--- src/rtl/instruction_dispatcher.sv ---
// In-order instruction dispatcher: fetches one word at a time and issues it
// to the load, compute or store unit, tracking per-unit busy state.
module instruction_dispatcher #(
  parameter int width = 512,
  parameter int OPW   = 4
) (
  input  logic                   clk,
  input  logic                   reset,
  input  logic                   start,
  output logic                   instruction_ready,
  input  logic                   instruction_valid,
  input  logic [width-1:0]       instruction,
  output logic                   ld_valid,
  input  logic                   ld_ready,
  output logic                   cp_valid,
  input  logic                   cp_ready,
  output logic                   st_valid,
  input  logic                   st_ready,
  output logic [width-OPW-1:0]   payload,
  input  logic                   ld_done,
  input  logic                   cp_done,
  input  logic                   st_done,
  output logic                   accelerator_busy,
  output logic [31:0]            retired,
  output logic                   err
);

  typedef enum logic [2:0] {IDLE, FETCH, DECODE, ISSUE, SYNC} state_t;

  localparam logic [OPW-1:0] OP_NOP     = OPW'(0);
  localparam logic [OPW-1:0] OP_LOAD    = OPW'(1);
  localparam logic [OPW-1:0] OP_COMPUTE = OPW'(2);
  localparam logic [OPW-1:0] OP_STORE   = OPW'(3);
  localparam logic [OPW-1:0] OP_SYNC    = OPW'(4);
  localparam logic [OPW-1:0] OP_END     = OPW'(5);

  state_t           state_reg, state_next;
  logic [width-1:0] instr_reg;
  logic             instr_load;
  logic [2:0]       busy_reg, busy_next;
  logic [31:0]      retired_reg, retired_next;
  logic             err_reg, err_next;
  logic [OPW-1:0]   opcode;
  logic [2:0]       unit_sel, unit_valid, unit_ready, unit_done, handshake;

  assign opcode     = instr_reg[width-1 -: OPW];
  assign unit_ready = {st_ready, cp_ready, ld_ready};
  assign unit_done  = {st_done, cp_done, ld_done};

  // Unit index: bit 0 load, bit 1 compute, bit 2 store.
  always_comb begin
    unit_sel = 3'b000;
    case (opcode)
      OP_LOAD:    unit_sel = 3'b001;
      OP_COMPUTE: unit_sel = 3'b010;
      OP_STORE:   unit_sel = 3'b100;
      default:    unit_sel = 3'b000;
    endcase
  end

  // Valid depends only on registered state and busy, so it cannot drop
  // before the handshake (busy only sets on our own handshake).
  genvar gi;
  generate
    for (gi = 0; gi < 3; gi++) begin : g_unit
      assign unit_valid[gi] = (state_reg == ISSUE) && unit_sel[gi] && !busy_reg[gi];
      assign handshake[gi]  = unit_valid[gi] && unit_ready[gi];
      assign busy_next[gi]  = handshake[gi] | (busy_reg[gi] & ~unit_done[gi]);
    end
  endgenerate

  always_comb begin
    state_next   = state_reg;
    retired_next = retired_reg;
    err_next     = err_reg;
    instr_load   = 1'b0;
    case (state_reg)
      IDLE: begin
        if (start) begin
          state_next   = FETCH;
          retired_next = 32'd0;
        end
      end
      FETCH: begin
        if (instruction_valid) begin
          instr_load = 1'b1;
          state_next = DECODE;
        end
      end
      DECODE: begin
        case (opcode)
          OP_NOP: begin
            retired_next = retired_reg + 32'd1;
            state_next   = FETCH;
          end
          OP_LOAD, OP_COMPUTE, OP_STORE: state_next = ISSUE;
          OP_SYNC: state_next = SYNC;
          OP_END: begin
            retired_next = retired_reg + 32'd1;
            state_next   = IDLE;
          end
          default: begin
            err_next   = 1'b1;
            state_next = FETCH;
          end
        endcase
      end
      ISSUE: begin
        if (|handshake) begin
          retired_next = retired_reg + 32'd1;
          state_next   = FETCH;
        end
      end
      SYNC: begin
        if (busy_reg == 3'b000) begin
          retired_next = retired_reg + 32'd1;
          state_next   = FETCH;
        end
      end
      default: state_next = IDLE;
    endcase
  end

  always_ff @(posedge clk or posedge reset) begin
    if (reset) begin
      state_reg   <= IDLE;
      instr_reg   <= '0;
      busy_reg    <= 3'b000;
      retired_reg <= 32'd0;
      err_reg     <= 1'b0;
    end else begin
      state_reg   <= state_next;
      busy_reg    <= busy_next;
      retired_reg <= retired_next;
      err_reg     <= err_next;
      if (instr_load) instr_reg <= instruction;
    end
  end

  assign instruction_ready = (state_reg == FETCH);
  assign ld_valid          = unit_valid[0];
  assign cp_valid          = unit_valid[1];
  assign st_valid          = unit_valid[2];
  assign payload           = instr_reg[width-OPW-1:0];
  assign accelerator_busy  = busy_reg[0] | busy_reg[2] | unit_valid[0] | unit_valid[2];
  assign retired           = retired_reg;
  assign err               = err_reg;

endmodule

--- config.mk ---
export PLATFORM = asap7
export DESIGN_NAME = instruction_dispatcher
export DESIGN_NICKNAME = d
export VERILOG_FILES = /design/src/rtl/instruction_dispatcher.sv
export SDC_FILE = /design/constraint.sdc
export NUM_CORES = 1
export LEC_CHECK = 0
export ABC_CLOCK_PERIOD_IN_PS = 4600
export BUFFER_PORTS_ARGS = -buffer_cell BUFx4_ASAP7_75t_R
export CORE_AREA = 2.5 2.5 33.9 34.1
export CORNER = WC
export CTS_CLUSTER_SIZE = 25
export DETAILED_ROUTE_END_ITERATION = 8
export DIE_AREA = 0 0 36.4 36.6
export PLACE_DENSITY = 0.74
export SYNTH_ARGS = -nofsm -noshare
export SYNTH_HDL_FRONTEND = slang
export SYNTH_SLANG_ARGS = --single-unit
export TNS_END_PERCENT = 30
--- constraint.sdc ---
# times in ps, capacitances in fF
create_clock -name clk -period 4600 [get_ports clk]
set_input_delay 920 -clock clk [delete_from_list [all_inputs] [get_ports clk]]
set_output_delay 920 -clock clk [all_outputs]
set_load 2 [all_outputs]
==> results of run 1 <==
[layer usage]
metal / routed length [um] / global-route usage [%] / vias to the layer above / share of wire (%)
M1: - / - / 10500 / -
M2: 3710 / 21.3 / 16200 / 27
M3: 5450 / 19.6 / 2700 / 40
M4: 2790 / 9.98 / 812 / 20
M5: 1770 / 8.80 / 6 / 13
M6: 1 / 0 / 0 / 0.0073
M7: 0 / 0 / - / 0
[worst paths after layout]
kind / startpoint / endpoint / slack (ps)
hold / removal: retired[31]$_DFFE_PP0P_ / retired[31]$_DFFE_PP0P_ / 82
hold reg to reg: retired[31]$_DFFE_PP0P_ / retired[31]$_DFFE_PP0P_ / 82
max in group asynchronous: reset / instr_reg[8]$_DFFE_PP0P_ / 3398
setup / recovery: instruction_valid / instr_reg[61]$_DFFE_PP0P_ / 3047
setup reg to reg: state_reg[0]$_DFFE_PP0P_ / instr_reg[61]$_DFFE_PP0P_ / 3624
min in group asynchronous: reset / instr_reg[309]$_DFFE_PP0P_ / 835
[cells in the mapped netlist]
| library cell | instances | area [sq um] |
|---|---|---|
| AND2x2 | 4 | 0.350 |
| OA211x2 | 1 | 0.117 |
| OR2x2 | 8 | 0.700 |
| AND5x1 | 3 | 0.350 |
| OR5x1 | 8 | 0.933 |
| BUFx3 | 1 | 0.0875 |
| AO22x1 | 1 | 0.131 |
| AND3x1 | 9 | 0.787 |
| AO211x2 | 1 | 0.233 |
| TIEHIx1 | 1 | 0.0437 |
| AO21x1 | 536 | 46.9 |
| AOI21x1 | 9 | 1.05 |
| OR3x1 | 20 | 1.75 |
| NAND2x1 | 14 | 1.22 |
| AO32x1 | 1 | 0.117 |
| NOR2x1 | 11 | 0.962 |
| BUFx2 | 694 | 50.6 |
| OAI21x1 | 29 | 3.38 |
| INVx1 | 550 | 24.1 |
| XOR2x2 | 1 | 0.160 |
| DFFASRHQNx1 | 551 | 209 |
| AOI211x1 | 2 | 0.350 |
| NOR3x1 | 4 | 0.642 |
| OA21x2 | 537 | 54.8 |
| OR4x1 | 15 | 1.53 |
| BUFx6f | 2 | 0.292 |
[cell type report]
cell class              count  area, sq um  area share, %
clock inverters             8        0.948          0.186
inverters                 550         24.1           4.74
clock buffers              49         13.0           2.56
flip-flops and latches    551          209           41.1
multi-input cells        1214          117           22.9
well taps                 291         8.49           1.67
tie cells                 551         24.1           4.74
repair buffers           1097          112           22.1
[cell families (layout without fill, tap and decap cells)]
logic type,count (synthesis),after routing
compound gates,1117,1117
xor+xnor,1,1
buf+inv,1247,1704
flops,551,551
other cells,1,551
simple gates,96,96
[power groups by stage]
stage | Sequential (uW) | Clock, uW | Combinational [uW]
after CTS | 215 | 88.1 | 366
final | 215 | 87.4 | 363
after global routing | 217 | 91.4 | 380
after detailed placement | 218 | 0 | 364
after global placement | 217 | 0 | 363
after floorplan | 219 | 0 | 284
[stage by stage]
stage / total power [uW] / area (sq um) / setup slack [ps] / std cells
final: 665 / 508 / 3047 / 4311
after global routing: 689 / 508 / 3027 / 4311
after CTS: 669 / 508 / 3088 / 4311
after detailed placement: 582 / 495 / 2941 / 4254
after global placement: 579 / 495 / 2938 / 4254
after floorplan: 503 / 424 / 970 / 3563
[cell usage in the layout (no fill, tap or decap), types with 2 or more instances in the layout]
cell	count
BUFx10	3
OAI21x1	29
OR2x2	8
BUFx6f	4
BUFx16f	32
BUFx4	1066
INVx1	549
BUFx5	19
NAND2x1	13
INVx5	3
AO21x1	535
BUFx3	5
OR4x1	15
AND5x1	3
BUFx2	5
OA21x2	537
OR3x1	20
INVx3	4
AOI21x1	9
AOI211x1	2
NOR2x1	11
DFFASRHQNx1	551
NOR3x1	4
TIEHIx1	551
OR5x1	8
AND2x2	4
AND3x1	8
BUFx8	11
==> flow_summary.toml, run 1 <==
[finish]
fill_cells = 4887
area_growth_pct = 27.0
utilization_pct = 51.8
drive_gt1_share_pct = 42.5
largest_register_ffs = 512
num-nets-final = 4521
antenna_cells = 0

[place]
routabilityCongestion = 0.608
place_hpwl_um = 10900
io_buffer_count = 1067

[power_and_ir_drop]
p_switching_uw = 226
pwr-share-comb_pct = 54.5
ir_drop_uv = 498
sequentialPowerShare_pct = 32.3
intPower_uw = 434
netSwitchingFraction_pct = 34.0
powerDensity_nw_per_um2 = 1310
clkPwrFrac_pct = 13.1
leakagePower_uw = 5.14

[timing]
setup_tns_ps = 0
setup_viol_count_final = 0
period_minus_slack_ps = 1553
slew_violations = 0
fmax_ghz = 0.644
finalClockSkew_ps = 12.4
finalCritPeriodShare_pct = 33.8
slew_headroom_pct = 6.28
holdWs_ps = 82.0
rsz0062_at_grt = "false"
tightest_slew_ps = 300
finalHoldViolCount = 0

[clocking]
clk_latency_ps = 137
cts-hold-fix-buffers = 0
cts_inserted_buffers = 34
cts_setup_buffers = 0
cts-root-buf = "BUFx8"
cts_max_level = 2
cts.sinks = 551
path_clk_slew_ps = 24
cts_resized = 0
clk_path_buf_depth = 3
cts_tree = "built"

[detailed_routing]
remaining_drc_errors = 0
dr.pass1.iters = 4
routed_wl_um = 13700
viasPerCell = 7.00
drtIter0Drc = 902
postRouteAntennaNets = 0
vias = 30200
routedWlPerCell_um = 3.18

[logic_synthesis]
synth_cells = 3013
syn_area_sq_um = 400
synth_fa_ha_area_share_pct = 0
synth_xor_xnor_area_share_pct = 0.0401
synth_seq_cells = 551
synth_area_per_cell_sq_um = 0.133
synth_simple_gate_area_share_pct = 2.30
synth_compound_area_share_pct = 26.7
yosysWarnings = 1
synth_cell_types = 26
yosysSeqAreaShare_pct = 52.2
synth_comb_area_leader = "compound AO/OA/AOI/OAI gates"

[hold_path]
holdCritPathClass = "reg -> reg"
whs_path_depth = 1

[critical_path]
worstRegToRegCells = 7
cp_common_cell = "BUFx5"
critical_path_depth = 6
cp_cell_sequence = "BUFx12, NAND2x2, BUFx5, BUFx5, BUFx3, OA21x2"
crit_fanout = 78
critPathArrivalTime_ps = 1649
cp-start-kind = "input port"
cp-end-kind = "register"
cp_top_family = "buffers and inverters"
required_ps = 4696
path_buf_inv = 4
max_stage_delay_ps = 136
cp_slowest_cell = "BUFx3"
critPathKind = "in -> reg"

[grt]
grt_use_total_pct = 11.8
grt_pass1_vias = 26700
grt_max_degree = 95
grt_overflow_total = 0
grt_pass1_wl_um = 18800

[floorplanning]
dieArea_sq_um = 1330
die_h_um = 36.6
core_region_area_sq_um = 981
start_util_pct = 40.8
ios = 1068
die_x_um = 36.4
num_rows = 116

[run_status]
outcome = "finished clean"

[job]
drv_cap = 0
Note: power is estimated with default switching activity, not from simulation.
==> run 2: changes to the inputs <==
--- a/config.mk
+++ b/config.mk
@@ -5,7 +5,7 @@
 export SDC_FILE = /design/constraint.sdc
 export NUM_CORES = 1
 export LEC_CHECK = 0
-export ABC_CLOCK_PERIOD_IN_PS = 4600
+export ABC_CLOCK_PERIOD_IN_PS = 1570
 export BUFFER_PORTS_ARGS = -buffer_cell BUFx4_ASAP7_75t_R
 export CORE_AREA = 2.5 2.5 33.9 34.1
 export CORNER = WC
==> constraint.sdc (replaced) <==
# times in ps, capacitances in fF
create_clock -name clk -period 1570 [get_ports clk]
set_input_delay 314 -clock clk [delete_from_list [all_inputs] [get_ports clk]]
set_output_delay 314 -clock clk [all_outputs]
set_load 2 [all_outputs]
==> flow_summary.toml, run 2 (synthesis gave the netlist of run 1 again) <==
[detailed_routing]
vias = 30000
routed_wl_um = 13800
routedWlPerCell_um = 3.19
drtIter0Drc = 1051
postRouteAntennaNets = 0
viasPerCell = 6.95
remaining_drc_errors = 0
dr.pass1.iters = 4

[finish]
utilization_pct = 51.8
most-common-layout-cells = "1066 x BUFx4, 551 x DFFASRHQNx1, 551 x TIEHIx1"
antenna_cells = 0
multi_input_area_sq_um = 117
regArea_sq_um = 209
fill_cells = 4942
area_growth_pct = 27.0
num-nets-final = 4523
layout_commonest_cell = "BUFx4"
largest_register_ffs = 512
drive_gt1_share_pct = 42.6
layoutNonFillerInstCount = 4313

[clocking]
path_clk_slew_ps = 24
cts_setup_buffers = 0
cts_tree = "built"
clk_path_buf_depth = 3
cts_inserted_buffers = 34
cts.sinks = 551
cts_max_level = 2
clk_latency_ps = 138
cts-root-buf = "BUFx8"
cts-hold-fix-buffers = 0
cts_resized = 0

[critical_path]
critPathKind = "reg -> reg"
cp-end-kind = "register"
cp_cell_sequence = "INVx1, AND3x2, BUFx5, BUFx5, BUFx2, AO21x1, OA21x2"
required_ps = 1668
critPathArrivalTime_ps = 979
cp_common_cell = "BUFx5"
cp-start-kind = "register"
crit_fanout = 87
cp_slowest_cell = "BUFx2"
cp_top_family = "buffers and inverters"
path_buf_inv = 4
max_stage_delay_ps = 169

[timing]
finalClockSkew_ps = 13.4
rsz0062_at_grt = "false"
fmax_ghz = 1.13
period_minus_slack_ps = 881
finalCritPeriodShare_pct = 56.1
slew_headroom_pct = 7.65
slew_violations = 0
setup_tns_ps = 0
setup_viol_count_final = 0
finalHoldViolCount = 0
holdWs_ps = 84.6
tightest_slew_ps = 296

[grt]
grt_use_total_pct = 11.9
grt_overflow_total = 0
grt_pass1_wl_um = 18800
grt_pass1_vias = 26600
grt_max_degree = 132

[hold_path]
holdCritPathClass = "reg -> reg"

[power_and_ir_drop]
pwr-share-comb_pct = 54.5
netSwitchingFraction_pct = 34.1
clkPwrFrac_pct = 13.2
ir_drop_uv = 1710
power_uw = 1940
intPower_uw = 1270
powerDensity_nw_per_um2 = 3810
sequentialPowerShare_pct = 32.3
leakagePower_uw = 5.15
p_switching_uw = 661

[place]
place_inst = 4256
place_hpwl_um = 10900
routabilityCongestion = 0.605
io_buffer_count = 1067

[floorplanning]
die_h_um = 36.6
die_x_um = 36.4
ios = 1068
start_util_pct = 40.8
num_rows = 116
core_region_area_sq_um = 981
dieArea_sq_um = 1330

[job]
drv_cap = 0

[run_status]
outcome = "finished clean"
## run 2: metrics by stage
step | worst slack, ps | area [sq um]
after floorplan | 369 | 424
after global placement | 728 | 495
after detailed placement | 725 | 495
after CTS | 726 | 509
after global routing | 666 | 509
final | 689 | 509
## run 2: cell type report
class,count,share of cell area (%)
sequential,551,41.1
multi-input combinational,1214,22.9
tie,551,4.74
clock inverter,6,0.100
inverter,550,4.76
timing repair buffer,1099,22.1
tap,291,1.67
clock buffer,51,2.61
## run 2: layer usage
layer	track usage, %	share of wire (%)	up-vias	routed length [um]
M3	19.1	39	2648	5310
M2	21.8	28	16000	3820
M1	-	-	10500	-
M6	0	0.044	0	6
M5	9.23	13	34	1860
M7	0	0	-	0
M4	9.97	20	818	2770
## run 2: final timing paths
path,to,slack (ps),cells past startpoint,from
max reg2reg,instr_reg[268]$_DFFE_PP0P_,689,7,state_reg[0]$_DFFE_PP0P_
min in group asynchronous,instr_reg[109]$_DFFE_PP0P_,215,2,reset
min reg2reg,retired[31]$_DFFE_PP0P_,85,1,retired[31]$_DFFE_PP0P_
min,retired[31]$_DFFE_PP0P_,85,1,retired[31]$_DFFE_PP0P_
max in group asynchronous,instr_reg[342]$_DFFE_PP0P_,912,4,reset
max,instr_reg[268]$_DFFE_PP0P_,689,7,state_reg[0]$_DFFE_PP0P_
## run 2: power groups by stage
| stage | registers (uW) | clock network [uW] | logic (uW) |
|---|---|---|---|
| 2_1_floorplan | 629 | 0 | 828 |
| 3_3_place_gp | 632 | 0 | 1050 |
| 3_5_place_dp | 634 | 0 | 1060 |
| 4_1_cts | 627 | 258 | 1060 |
| 5_1_grt | 634 | 268 | 1110 |
| 6_report | 626 | 256 | 1060 |
==> run 3: changes to the inputs <==
--- a/config.mk
+++ b/config.mk
@@ -5,7 +5,7 @@
 export SDC_FILE = /design/constraint.sdc
 export NUM_CORES = 1
 export LEC_CHECK = 0
-export ABC_CLOCK_PERIOD_IN_PS = 1570
+export ABC_CLOCK_PERIOD_IN_PS = 900
 export BUFFER_PORTS_ARGS = -buffer_cell BUFx4_ASAP7_75t_R
 export CORE_AREA = 2.5 2.5 33.9 34.1
 export CORNER = WC
==> constraint.sdc (replaced) <==
# times in ps, capacitances in fF
create_clock -name clk -period 900 [get_ports clk]
set_input_delay 180 -clock clk [delete_from_list [all_inputs] [get_ports clk]]
set_output_delay 180 -clock clk [all_outputs]
set_load 2 [all_outputs]
==> flow_summary.toml, run 3 (synthesis gave the netlist of run 1 again) <==
[run_status]
outcome = "finished clean"

[detailed_routing]
viasPerCell = 6.97
routed_wl_um = 13900
postRouteAntennaNets = 0
remaining_drc_errors = 0
vias = 30200
dr.pass1.iters = 4
drtIter0Drc = 877
routedWlPerCell_um = 3.22

[clocking]
path_clk_slew_ps = 23
cts_max_level = 2
clk_path_buf_depth = 3
cts-root-buf = "BUFx8"
cts_tree = "built"
cts_inserted_buffers = 35
cts-hold-fix-buffers = 0
cts.sinks = 551
cts_setup_buffers = 0
cts_resized = 0
clk_latency_ps = 137

[timing]
setup_viol_count_final = 0
rsz0062_at_grt = "false"
setup_tns_ps = 0
holdWs_ps = 69.7
fmax_ghz = 1.44
period_minus_slack_ps = 696
slew_violations = 0
tightest_slew_ps = 285
finalCritPeriodShare_pct = 77.3
slew_headroom_pct = 11.0
finalClockSkew_ps = 13.3
finalHoldViolCount = 0

[critical_path]
reg2reg_slack_ps = 225
cp-start-kind = "register"
reg2reg_to = "instr_reg[224]$_DFFE_PP0P_"
critPathArrivalTime_ps = 516
crit_fanout = 11
required_ps = 720
worstSetupStartpoint = "state_reg[2]$_DFFE_PP0P_"
critPathKind = "reg -> out"
crit-reg2reg-launch = "state_reg[0]$_DFFE_PP0P_"
critical_path.endpoint = "ld_valid"
worstRegToRegCells = 6
cp-end-kind = "output pin"

[place]
io_buffer_count = 1067
place_hpwl_um = 11100
routabilityCongestion = 0.602

[finish]
layout_commonest_cell = "BUFx4"
fill_cells = 4931
most-common-layout-cells = "1066 x BUFx4, 551 x DFFASRHQNx1, 551 x TIEHIx1"
num-nets-final = 4534
multi_input_area_sq_um = 117
area_growth_pct = 27.4
antenna_cells = 0
largest_register_ffs = 512
regArea_sq_um = 209
drive_gt1_share_pct = 42.8

[hold_path]
holdCritPathClass = "in -> async"

[floorplanning]
dieArea_sq_um = 1330
die_x_um = 36.4
die_h_um = 36.6
start_util_pct = 40.8
num_rows = 116
ios = 1068
core_region_area_sq_um = 981

[job]
drv_cap = 0

[grt]
grt_pass1_vias = 26800
grt_overflow_total = 0
grt_max_degree = 135
grt_use_total_pct = 12.0
grt_pass1_wl_um = 18900

[power_and_ir_drop]
ir_drop_uv = 2680
power_uw = 3400
powerDensity_nw_per_um2 = 6670
leakagePower_uw = 5.18
## run 3: power breakdown
part           switching (uW)  total, uW  internal, uW
Clock                     205        460           255
Sequential               94.3       1090           997
Combinational             863       1850           982
Total                    1160       3400          2230
## run 3: per-stage QoR
step / instances / worst slack [ps] / utilization, % / area [sq um]
after detailed placement: 4265 / 260 / 50.5 / 495
after CTS: 4325 / 193 / 52.0 / 510
after floorplan: 3563 / 59.6 / - / 425
final: 4326 / 204 / 52.0 / 510
after global routing: 4326 / 169 / 52.0 / 510
after global placement: 4265 / 259 / 50.5 / 495
## run 3: final cells by class
cell class              count  area share (%)
repair buffers           1109            22.2
clock inverters             5           0.100
flip-flops and latches    551            40.9
multi-input cells        1214            22.8
clock buffers              55            2.74
tie cells                 551            4.72
inverters                 550            4.75
well taps                 291            1.66
## run 3: how the worst min path moves through the flow
stage,from,to,slack [ps],depth (start not counted)
finish,reset,instr_reg[91]$_DFFE_PP0P_,70,2
global route,reset,instr_reg[105]$_DFFE_PP0P_,64,2
CTS,instruction[510],instr_reg[510]$_DFFE_PP0P_,72,3
detailed placement,retired[31]$_DFFE_PP0P_,retired[31]$_DFFE_PP0P_,84,1
global placement,retired[31]$_DFFE_PP0P_,retired[31]$_DFFE_PP0P_,82,1
floorplan,retired[31]$_DFFE_PP0P_,retired[31]$_DFFE_PP0P_,79,1
## run 3: worst max-delay path, cell delays in order (launching register included)
cell         delay, ps
DFFASRHQNx1        147
INVx1               30
OR3x1               59
INVx1               18
AND5x1              71
BUFx4               50
## run 3: metal layers
layer	routed length [um]	vias up	global-route usage (%)
M7	45	-	0.331
M3	5450	2645	19.6
M4	2730	828	9.44
M6	39	12	0.311
M1	-	10500	-
M5	1810	24	9.10
M2	3850	16200	21.9
